File: config.mk
export PLATFORM = ihp-sg13g2
export DESIGN_NAME = op_buf_controller
export DESIGN_NICKNAME = d
export VERILOG_FILES = /design/src/rtl/op_buf_pkg.sv /design/src/rtl/op_buf_addr_counter.sv /design/src/rtl/op_buf_controller.sv
export SDC_FILE = /design/constraint.sdc
export NUM_CORES = 1
export LEC_CHECK = 0
export BUFFER_PORTS_ARGS = -buffer_cell sg13g2_buf_1
export CORE_AREA = 24 24 103 106
export DETAILED_ROUTE_END_ITERATION = 6
export DIE_AREA = 0 0 127 130
export PLACE_DENSITY_LB_ADDON = 0.08
export SYNTH_ARGS = -nofsm -noshare
export SYNTH_HDL_FRONTEND = slang
export SYNTH_SLANG_ARGS = --single-unit
File: constraint.sdc
create_clock -name clk -period 3.1 [get_ports clk]
set_input_delay 0.62 -clock clk [delete_from_list [all_inputs] [get_ports clk]]
set_output_delay 0.62 -clock clk [all_outputs]
set_load 0.03 [all_outputs]
File: src/rtl/op_buf_pkg.sv
// Shared constants, state encoding and count clamping for the output-buffer controller.
package op_buf_pkg;

    localparam int DEPTH  = 16;
    localparam int ADDR_W = 4;
    localparam int CNT_W  = ADDR_W + 1;

    typedef enum logic [2:0] {
        ST_IDLE        = 3'd0,
        ST_COLLECT     = 3'd1,
        ST_DRAIN_FIRST = 3'd2,
        ST_DRAIN       = 3'd3,
        ST_FINISH      = 3'd4
    } state_t;

    // A tile never holds more results than the buffer has entries.
    function automatic logic [CNT_W-1:0] clamp_count(input logic [CNT_W-1:0] n);
        return (n > CNT_W'(DEPTH)) ? CNT_W'(DEPTH) : n;
    endfunction

endpackage

File: src/rtl/op_buf_addr_counter.sv
// Buffer address counter with clear-over-increment priority and a last-entry flag.
module op_buf_addr_counter
    import op_buf_pkg::*;
(
    input  logic             clk,
    input  logic             rst,
    input  logic             inc,
    input  logic             clr,
    input  logic [CNT_W-1:0] n_lat,
    output logic [CNT_W-1:0] cnt,
    output logic             at_last
);

    // NOTE: sequential state uses non-blocking assignments so every flop samples pre-edge values.
    always_ff @(posedge clk or negedge rst) begin
        if (!rst) begin
            cnt <= '0;
        end else if (clr) begin
            cnt <= '0;
        end else if (inc) begin
            cnt <= cnt + CNT_W'(1);
        end
    end

    assign at_last = (cnt == n_lat - CNT_W'(1));

endmodule

File: src/rtl/op_buf_controller.sv
// Sequences one tile through the output buffer: collect N results, then drain them
// to the external consumer with a valid/ready handshake.
module op_buf_controller
    import op_buf_pkg::*;
(
    input  logic              clk,
    input  logic              rst,
    input  logic              start,
    input  logic [CNT_W-1:0]  num_results,
    input  logic              res_valid,
    output logic              res_ready,
    output logic              store_en,
    output logic [ADDR_W-1:0] store_addr,
    output logic              send_en,
    output logic [ADDR_W-1:0] send_addr,
    output logic              ext_valid,
    input  logic              ext_ready,
    output logic              ext_last,
    output logic              busy,
    output logic              done
);

    state_t           state, next_state;
    logic [CNT_W-1:0] n_lat;
    logic [CNT_W-1:0] n_start;
    logic             n_load;
    logic [CNT_W-1:0] wr_cnt, rd_cnt;
    logic             wr_last, rd_last;
    logic             wr_inc, wr_clr, rd_inc, rd_clr;

    assign n_start = clamp_count(num_results);

    op_buf_addr_counter u_wr_cnt (
        .clk     (clk),
        .rst     (rst),
        .inc     (wr_inc),
        .clr     (wr_clr),
        .n_lat   (n_lat),
        .cnt     (wr_cnt),
        .at_last (wr_last)
    );

    op_buf_addr_counter u_rd_cnt (
        .clk     (clk),
        .rst     (rst),
        .inc     (rd_inc),
        .clr     (rd_clr),
        .n_lat   (n_lat),
        .cnt     (rd_cnt),
        .at_last (rd_last)
    );

    always_ff @(posedge clk or negedge rst) begin
        if (!rst) begin
            state <= ST_IDLE;
            n_lat <= '0;
        end else begin
            state <= next_state;
            if (n_load) begin
                n_lat <= n_start;
            end
        end
    end

    // NOTE: every output of this block gets a default first so no path can infer a latch.
    always_comb begin
        next_state = state;
        n_load     = 1'b0;
        res_ready  = 1'b0;
        store_en   = 1'b0;
        store_addr = '0;
        send_en    = 1'b0;
        send_addr  = '0;
        ext_valid  = 1'b0;
        ext_last   = 1'b0;
        done       = 1'b0;
        wr_inc     = 1'b0;
        wr_clr     = 1'b0;
        rd_inc     = 1'b0;
        rd_clr     = 1'b0;

        case (state)
            ST_IDLE: begin
                if (start) begin
                    n_load     = 1'b1;
                    next_state = (n_start == '0) ? ST_FINISH : ST_COLLECT;
                end
            end
            ST_COLLECT: begin
                res_ready  = 1'b1;
                store_en   = res_valid;
                store_addr = wr_cnt[ADDR_W-1:0];
                wr_inc     = res_valid;
                if (res_valid && wr_last) begin
                    wr_clr     = 1'b1;
                    next_state = ST_DRAIN_FIRST;
                end
            end
            ST_DRAIN_FIRST: begin
                // Prefetch word 0 so it is on the buffer output when DRAIN begins.
                send_en    = 1'b1;
                send_addr  = '0;
                next_state = ST_DRAIN;
            end
            ST_DRAIN: begin
                ext_valid = 1'b1;
                ext_last  = rd_last;
                if (ext_ready) begin
                    if (rd_last) begin
                        rd_clr     = 1'b1;
                        next_state = ST_FINISH;
                    end else begin
                        send_en   = 1'b1;
                        send_addr = rd_cnt[ADDR_W-1:0] + ADDR_W'(1);
                        rd_inc    = 1'b1;
                    end
                end
            end
            ST_FINISH: begin
                done       = 1'b1;
                next_state = ST_IDLE;
            end
            default: next_state = ST_IDLE;
        endcase
    end

    assign busy = (state != ST_IDLE);

endmodule
### Yosys cells after proc, flatten, opt, wreduce, memory -nomap -nowiden

Cells that the tools add are included.

| storage, ports and cells | value |
|---|---|
| bits of input ports | 10 |
| register bits after elaboration | 18 |
| logic and storage cells | 57 |

| cells by class | value |
|---|---|
| magnitude comparators | 1 |
| muxes and demuxes | 31 |
| eq/ne operators | 10 |
| reduce and logical (&&, ||, !) cells | 7 |
| add/sub/neg operators | 4 |

Operators with widths:

| operator | number |
|---|---|
| $mux 5 | 5 |
| $mux 4 | 4 |
| $mux 1 | 15 |
| $mux 3 | 5 |
| $pmux 3 s4 | 1 |
| $add 5x1->5 const B | 2 |
| $eq 5x5->1 | 2 |
| $ne 2x2->1 const B | 4 |
| $eq 3x2->1 const B | 2 |
| $gt 5x5->1 const B | 1 |
| $logic_not 5->1 | 1 |
| $sub 5x1->5 const B | 1 |
| $add 4x1->4 const B | 1 |
| $reduce_and 4->1 | 1 |
| $reduce_bool 2->1 | 2 |
| $eq 3x1->1 const B | 1 |
| $eq 3x3->1 const B | 1 |
| $logic_not 3->1 | 1 |
| $reduce_bool 3->1 | 1 |
| $pmux 1 s2 | 1 |
| $logic_and 1x1->1 | 1 |

### Depth between registers and ports, before layout

Gate-level depths: netlist (run 1).

| logic depth | value |
|---|---|
| depth after elaboration | 7 |
| depth in mapped cells | 7 |

### Hierarchy

A second synthesis (run 1) with hierarchy kept.

| second synthesis, totals | value |
|---|---|
| cell total of the unflattened synthesis | 142 |
| area total of the unflattened synthesis | 2166.3 um2 |

By module, submodules not included:

| module | sequential area each (um2) | times used | area an instance (um2) | cells an instance |
|---|---|---|---|---|
| op_buf_addr_counter | 244.9 | 2 | 587.8 | 37 |
| op_buf_controller | 391.9 | 1 | 990.7 | 68 |

### Worst setup path before layout (run 1)

Ideal clock, no wire load.

| path | value |
|---|---|
| kind | reg-to-output |
| start | register n_lat[1] |
| end | output port send_addr[0] |
| buffers on the path | 2 |
| path slack | 1.344 ns |
| required time | 2.480 ns |
| arrival | 1.136 ns |
| stages on the path, launching flop included | 8 |
| cells stage by stage | dfrbpq_1 buf_8 or3_1 xnor2_1 a221oi_1 buf_2 o21ai_1 nor2_1 |

| on the way | value |
|---|---|
| word-level cells in the longest chain between the ends | 5 |

Ends and longest elaborated chain:

| element | line | text |
|---|---|---|
| start, declared | op_buf_controller.sv:24 | `logic [CNT_W-1:0] n_lat;` |
| start signal, assigned | op_buf_controller.sv:60 | `n_lat <= n_start;` |
| $sub 5x1->5 | op_buf_addr_counter.sv:25 | `assign at_last = (cnt == n_lat - CNT_W'(1));` |
| $eq 5x5->1 | op_buf_addr_counter.sv:25 |  |
| $mux 4 | op_buf_controller.sv:109 | `if (rd_last) begin` |
| $mux 4 | op_buf_controller.sv:108 | `if (ext_ready) begin` |
| $mux 4 | op_buf_controller.sv:82 | `case (state)` |
| end, declared | op_buf_controller.sv:15 | `output logic [ADDR_W-1:0] send_addr,` |

No other way between the ends.

### Worst setup path after layout (run 1)

| path | value |
|---|---|
| start | register n_lat[2] |
| end | output port send_addr[0] |

The elaborated chain is that of the path after synthesis.

==> results.rst, run 1 <==
.. list-table::
   :header-rows: 1

   * - Metric
     - Value
   * - Peak supply drop
     - 3.75 mV
   * - Final layout net count
     - 211
   * - Ant. Diodes
     - 0
   * - Count of unique library cells instantiated by Yosys
     - 29
   * - Reg2Reg Launch Point
     - n_lat[2]$_DFFE_PN0P_
   * - Count of hold buffers inserted by post-cts repair
     - 0
   * - Worst slew margin
     - slightly below 80%
   * - Worst-Margin Slew
     - roughly 530 ps
   * - Fraction of final layout cells sized beyond drive strength 1
     - 3.98%
   * - Core area
     - 6250 sq um
   * - Startpoint-to-endpoint class of the critical path
     - reg -> out
   * - Post-CTS setup buffers
     - 0
   * - Status
     - completed
   * - Initial antenna violation count
     - 0
   * - Number of buffers on the longest clock path
     - 2
   * - Chip height
     - 130 microns
   * - H-tree levels
     - 2
   * - Proportion of synthesized chip area in sequential cells
     - 37.2%
   * - Vias post-DR
     - 1224
   * - Fin Setup TNS
     - 0 ps
   * - Wire length of the first global-routing pass
     - 7540 microns
   * - Number of buffers and inverters on the critical path
     - 1
   * - Routability congestion estimate
     - approximately 0.49
   * - Upper clock frequency limit
     - 429 MHz
   * - Number of well taps
     - 0
   * - Number of buffers inserted during clock tree synthesis
     - 5
   * - Post-DP HPWL
     - 3760 microns
   * - Total number of placement rows
     - 21
   * - Cell chosen for the clock root
     - sg13g2_buf_4
   * - Max-cap violations
     - 0
   * - Worst-path clk slew
     - 40 ps
   * - Synth Net Count
     - 180
   * - Path depth of the worst reg2reg path
     - 5
   * - Top fanout value on the critical path
     - 8
   * - Floorplan die width
     - 127 microns
   * - Flop and latch count out of synthesis
     - 18
   * - Type of element launching the critical path
     - register
   * - Worst R2R Setup Slack
     - ~1600 ps
   * - Leakage
     - 232 nW
   * - Worst r2r dst
     - u_rd_cnt.cnt[0]$_DFFE_PN0P_
   * - Area of the die
     - about 17000 sq um
   * - DR DRC count
     - 0
   * - Top delay family on crit path
     - compound AO/OA/AOI/OAI gates
   * - Mean post-synth cell area
     - around 14 sq um
   * - Final setup violation count
     - 0
   * - Count of final max-slew check failures
     - 0
   * - Kind of end point of the critical path
     - primary output
   * - Post-layout minimum cycle time
     - approximately 2300 ps
   * - CTS sink count
     - 18
   * - Area Growth Syn to Fin
     - 9.40%
   * - Startpoint of the most critical setup path
     - n_lat[2]$_DFFE_PN0P_
   * - Area of the multi-input gates
     - 1350 sq um
   * - Cells along the critical path
     - or3_1, xnor2_1, a221oi_1, o21ai_1, nor2_1, buf_1
   * - GRT Resource Usage Total
     - 4.04%
   * - Count of final hold-check violations
     - 0
   * - Capture point of the worst path
     - send_addr[0]
   * - Fin Hold WS
     - 330 ps
   * - CTS tree
     - built
   * - Number of iterations in the first detailed-routing pass
     - 4
   * - Cell type of the slowest stage on the worst timing path
     - sg13g2_a221oi_1
   * - Power density over the cells
     - 421 nW/um^2
   * - PostCTS Resize Cnt
     - 0
   * - Drt first-iter violations
     - 92
   * - Total length of routed wires
     - 4620 microns
   * - Leftover overflow at the end of global routing
     - 0
   * - Stage delay of the slowest cell on the critical path
     - 450 ps
   * - Critical path arrival
     - 1710 ps
   * - Via count of the first global-routing pass
     - 1266
   * - Layout filler cell count
     - about 420
   * - Post-Synthesis Cells
     - 170
   * - Mapped cell area
     - between 2000 and 2500 sq um
   * - Antenna viol nets, final
     - 0
   * - Top-level I/O count
     - 25
   * - Worst clock skew
     - 5.86 ps
   * - Maximum number of pins on one net before global-route repair
     - 9
   * - Number of max-fanout violations in the final report
     - 0
   * - Cell depth of the worst setup path
     - 6
   * - Setup repair after global routing missed its margin
     - no
   * - Period utilization
     - between 70 and 80%
   * - Drt via density
     - 6.09
   * - Clk Latency, worst-skew pair
     - 190 ps
   * - Hold WC Path Type
     - reg -> reg
   * - Per-cell routed wire length
     - ~23 microns
   * - Synth Warn #
     - 1
   * - Register cell area after layout
     - a little under 900 sq um
   * - IO buf count
     - 24
   * - Initial cell density of the core
     - 38.0%
   * - Required time of the worst setup path
     - roughly 2500 ps
-- cell families (layout without fill, tap and decap cells) --
family	count (synthesis)	after routing	share of synthesized area (%)
AO/OA/AOI/OAI	38	38	15.6
multiplexers	3	3	2.29
AND/OR/NAND/NOR	82	82	31.6
flip-flops	18	18	37.2
buffers and inverters	17	48	6.04
XOR/XNOR	12	12	7.34
-- layout make-up --
cell class	instances	share of cell area (%)
timing repair buffer	33	9.22
clock inverter	2	0.419
sequential	18	34.0
inverter	8	1.68
multi-input combinational	135	51.9
clock buffer	5	2.80
-- placed cells by master, fill, tap and decap left out, types with 5 or more instances in the layout --
cell	instances
sg13g2_inv_1	10
sg13g2_xor2_1	6
sg13g2_nand2_1	14
sg13g2_and2_1	7
sg13g2_nand2b_1	7
sg13g2_nand3_1	5
sg13g2_xnor2_1	6
sg13g2_o21ai_1	29
sg13g2_buf_1	33
sg13g2_nor3_1	13
sg13g2_buf_4	5
sg13g2_nor2b_1	6
sg13g2_nor2_1	13
sg13g2_dfrbpq_1	18
-- how the worst min path moves through the flow --
stage                                             end                   startpoint  cells after the start  slack (ps)
after global routing      u_wr_cnt.cnt[4]$_DFFE_PN0P_  u_wr_cnt.cnt[4]$_DFFE_PN0P_                      2         350
final                     u_wr_cnt.cnt[4]$_DFFE_PN0P_  u_wr_cnt.cnt[4]$_DFFE_PN0P_                      2         330
after floorplan           u_rd_cnt.cnt[4]$_DFFE_PN0P_  u_rd_cnt.cnt[4]$_DFFE_PN0P_                      2         290
after detailed placement  u_wr_cnt.cnt[4]$_DFFE_PN0P_  u_wr_cnt.cnt[4]$_DFFE_PN0P_                      2         320
after CTS                 u_wr_cnt.cnt[4]$_DFFE_PN0P_  u_wr_cnt.cnt[4]$_DFFE_PN0P_                      2         330
after global placement    u_rd_cnt.cnt[4]$_DFFE_PN0P_  u_rd_cnt.cnt[4]$_DFFE_PN0P_                      2         320
-- state kept, by name, summed over array words and instances (netlist names) --
register / flops
n_lat: 5
state: 3
u_rd_cnt.cnt: 5
u_wr_cnt.cnt: 5
-- synth_stat cells, drive strengths merged --
master  number  area, sq um
a221oi       3         43.5
nand2b       8         78.0
mux2         3         54.4
nand4        1         10.9
a21o         2         25.4
o21ai       29          263
nand3        5         45.4
nand2       14          102
and4         1         14.5
a22oi        1         10.8
nor2b        6         54.4
buf          9         99.8
and3         2         25.4
or2          3         27.2
inv          8         43.5
dfrbpq      18          882
nor3        15          151
or3          2         25.4
xor2         6         87.1
nor2        13         94.3
xnor2        6         87.1
nor4         3         32.7
nand3b       2         25.4
a21oi        3         27.2
and2         7         63.5
-- metrics by stage --
step / utilization [%] / power, mW / setup slack [ps] / instance area (sq um) / std cells
global route: 41.6 / 1.17 / 618 / 2600 / 201
detailed placement: 40.2 / 0.976 / 1010 / 2510 / 194
CTS: 41.6 / 1.10 / 788 / 2600 / 201
global placement: 40.2 / 0.972 / 1060 / 2510 / 194
finish: 41.6 / 1.09 / 769 / 2600 / 201
floorplan: - / 0.874 / 1340 / 2370 / 170
-- metal layers --
| metal | global-route usage (%) | vias up | wire length (microns) | share of wire (%) |
|---|---|---|---|---|
| Metal3 | 6.56 | 8 | 2060 | 45 |
| Metal1 | - | 661 | - | - |
| Metal4 | 0 | 2 | 35 | 0.76 |
| Metal2 | 9.91 | 553 | 2500 | 54 |
| Metal5 | 0 | - | 31 | 0.67 |
-- worst min-delay path, cell delays in order (launching register included) --
cell and delay [ps]:
sg13g2_dfrbpq_1 200, sg13g2_nand2_1 50, sg13g2_o21ai_1 50
-- power breakdown --
group | internal, mW | total [mW] | switching [mW]
clock network | 0.0612 | 0.119 | 0.0575
registers | 0.416 | 0.477 | 0.0604
logic | 0.191 | 0.496 | 0.305
Power figures use the tool's default switching activity.
==> inputs of run 2 (changes only) <==
==> constraint.sdc (replaced) <==
create_clock -name clk -period 2.3 [get_ports clk]
set_input_delay 0.46 -clock clk [delete_from_list [all_inputs] [get_ports clk]]
set_output_delay 0.46 -clock clk [all_outputs]
set_load 0.03 [all_outputs]
==> results.rst, run 2 (synthesis gave the netlist of run 1 again) <==
.. list-table::
   :header-rows: 1

   * - Metric
     - Value
   * - GRT Resource Usage Total
     - 3.99% (-0.049 points)
   * - Total number of placement rows
     - 21 (unchanged)
   * - Post-CTS setup buffers
     - 0 (unchanged)
   * - Cell chosen for the clock root
     - sg13g2_buf_4
   * - DR DRC count
     - 0 (unchanged)
   * - Cells along the critical path
     - or3_1, xnor2_1, a221oi_1, o21ai_1, nor2_1, buf_1
   * - Count of final hold-check violations
     - 0 (unchanged)
   * - Setup repair after global routing missed its margin
     - no
   * - Routing usage on Metal4
     - 0% (unchanged)
   * - Power density over the cells
     - 564 nW/um^2 (+34%)
   * - Worst-path clk slew
     - 40 ps (about the same)
   * - Metal3 routing resource usage after global routing
     - 6.58% (+0.022 points)
   * - Startpoint-to-endpoint class of the critical path
     - reg -> out
   * - Number of iterations in the first detailed-routing pass
     - 4 (unchanged)
   * - Initial cell density of the core
     - 38.0% (unchanged)
   * - Period utilization
     - 85.3%
   * - Initial antenna violation count
     - 0 (unchanged)
   * - Number of well taps
     - 0 (unchanged)
   * - Final setup violation count
     - 0 (unchanged)
   * - Routability congestion estimate
     - 0.488 (unchanged)
   * - Gr busiest metal
     - Metal2
   * - Clk Latency, worst-skew pair
     - 190 ps (about the same)
   * - Peak supply drop
     - 3.46 mV (-7.8%)
   * - Count of hold buffers inserted by post-cts repair
     - 0 (unchanged)
   * - Kind of end point of the critical path
     - primary output
   * - Post-layout minimum cycle time
     - 1960 ps
   * - Floorplan die width
     - 127 microns (unchanged)
   * - Per-cell routed wire length
     - 23.0 microns (+0.35%)
   * - Leftover overflow at the end of global routing
     - 0 (unchanged)
   * - Upper clock frequency limit
     - 509 MHz
   * - Fin Setup TNS
     - 0 ps (unchanged)
   * - Maximum number of pins on one net before global-route repair
     - 9 (unchanged)
   * - Area of the die
     - 16500 sq um (unchanged)
   * - Fin Hold WS
     - 325 ps (-5.08 ps)
   * - Chip height
     - 130 microns (unchanged)
   * - Metal2 GRT Util
     - 9.66% (-0.25 points)
   * - Final layout net count
     - 212 (+0.47%)
   * - Drt first-iter violations
     - 57 (-38%)
   * - Status
     - completed
   * - Number of max-fanout violations in the final report
     - 0 (unchanged)
   * - Post-DP HPWL
     - 3840 microns (+2.0%)
   * - Vias post-DR
     - 1199 (-2.0%)
   * - Cell type of the slowest stage on the worst timing path
     - sg13g2_a221oi_1
   * - Required time of the worst setup path
     - 1840 ps (-640 ps)
   * - Number of buffers on the longest clock path
     - 2 (unchanged)
   * - Count of final max-slew check failures
     - 0 (unchanged)
   * - Fraction of final layout cells sized beyond drive strength 1
     - 3.96% (-0.020 points)
   * - Critical path arrival
     - 1500 ps (-210 ps)
   * - Share of the core filled with cells in the final layout
     - 41.7% (+0.12 points)
   * - Top fanout value on the critical path
     - 6 (-2)
   * - Max-cap violations
     - 0 (unchanged)
   * - H-tree levels
     - 2 (unchanged)
   * - Worst slew margin
     - 80.3% (+1.4 points)
   * - Top Registers
     - n_lat (5), u_rd_cnt.cnt (5), u_wr_cnt.cnt (5)
   * - Core area
     - 6250 sq um (unchanged)
   * - PostCTS Resize Cnt
     - 0 (unchanged)
   * - Type of element launching the critical path
     - register
   * - CTS tree
     - built
   * - Number of buffers inserted during clock tree synthesis
     - 5 (unchanged)
   * - Via count of the first global-routing pass
     - 1239 (-2.1%)
   * - Drt via density
     - 5.94 (-2.5%)
   * - Commonest cells after routing, fill and taps aside
     - sg13g2_buf_1, sg13g2_o21ai_1, sg13g2_dfrbpq_1
   * - CTS sink count
     - 18 (unchanged)
   * - Wire length of the first global-routing pass
     - 7480 microns (-0.77%)
   * - Ant. Diodes
     - 0 (unchanged)
   * - Stage delay of the slowest cell on the critical path
     - 310 ps (-140 ps)
   * - Worst-Margin Slew
     - 493 ps (-33.9 ps)
   * - Area Growth Syn to Fin
     - 9.71%
   * - Antenna viol nets, final
     - 0 (unchanged)
   * - Most common library cell in the layout ignoring fill and taps
     - sg13g2_buf_1
   * - IO buf count
     - 24 (unchanged)
   * - Hold WC Path Type
     - reg -> reg
   * - Total length of routed wires
     - 4660 microns (+0.84%)
   * - Top-level I/O count
     - 25 (unchanged)
   * - Worst clock skew
     - 4.85 ps (-1.01 ps)
   * - Leakage
     - 233 nW (about the same)
[run 2: changes by cell type in the layout (fill, tap and decap cells not counted)]
cell | before | now
sg13g2_buf_1 | 33 | 34
[run 2: worst paths after layout]
path | slack (ps) | cells after the start | endpoint | from
min in group asynchronous | 490 | 1 | u_wr_cnt.cnt[0]$_DFFE_PN0P_ | rst
hold reg to reg | 320 | 2 | u_wr_cnt.cnt[4]$_DFFE_PN0P_ | u_wr_cnt.cnt[4]$_DFFE_PN0P_
hold / removal | 320 | 2 | u_wr_cnt.cnt[4]$_DFFE_PN0P_ | u_wr_cnt.cnt[4]$_DFFE_PN0P_
setup reg to reg | 890 | 6 | u_wr_cnt.cnt[0]$_DFFE_PN0P_ | n_lat[0]$_DFFE_PN0P_
setup / recovery | 340 | 6 | send_addr[1] | n_lat[2]$_DFFE_PN0P_
max in group asynchronous | 1500 | 2 | state[2]$_DFFE_PN0P_ | rst
[run 2: layout make-up]
type / instances / area (sq um)
clock buffers: 5 / 72.6
clock inverters: 2 / 10.9
fillers: 413 / 3650
inverters: 8 / 43.5
multi-input cells: 135 / 1350
flip-flops and latches: 18 / 882
repair buffers: 34 / 247
[run 2: critical path, delay by kind of cell (launching register included)]
kind            cells  cell delay (ps)
simple gates        2              270
flops               1              230
compound gates      2              540
xor+xnor            1              100
buf+inv             1              170
[run 2: report_power, final]
group | total, mW | internal [mW] | switching (mW)
clock | 0.155 | 0.0824 | 0.0727
sequential | 0.649 | 0.561 | 0.0877
combinational | 0.664 | 0.261 | 0.403
total | 1.47 | 0.905 | 0.563
[run 2: routing by layer]
layer,wire [microns],share of wire [%],vias to the layer above
Metal5,0,0,-
Metal1,-,-,658
Metal2,2510,54,521
Metal3,2070,44,20
Metal4,78,1.7,0
[run 2: per-stage QoR]
stage / std cells / worst slack [ps] / power (mW) / area [sq um]
finish: 202 / 337 / 1.47 / 2600
global route: 202 / 213 / 1.58 / 2600
global placement: 195 / 595 / 1.32 / 2520
detailed placement: 195 / 559 / 1.32 / 2520
floorplan: 170 / 704 / 1.18 / 2370
CTS: 202 / 340 / 1.48 / 2600
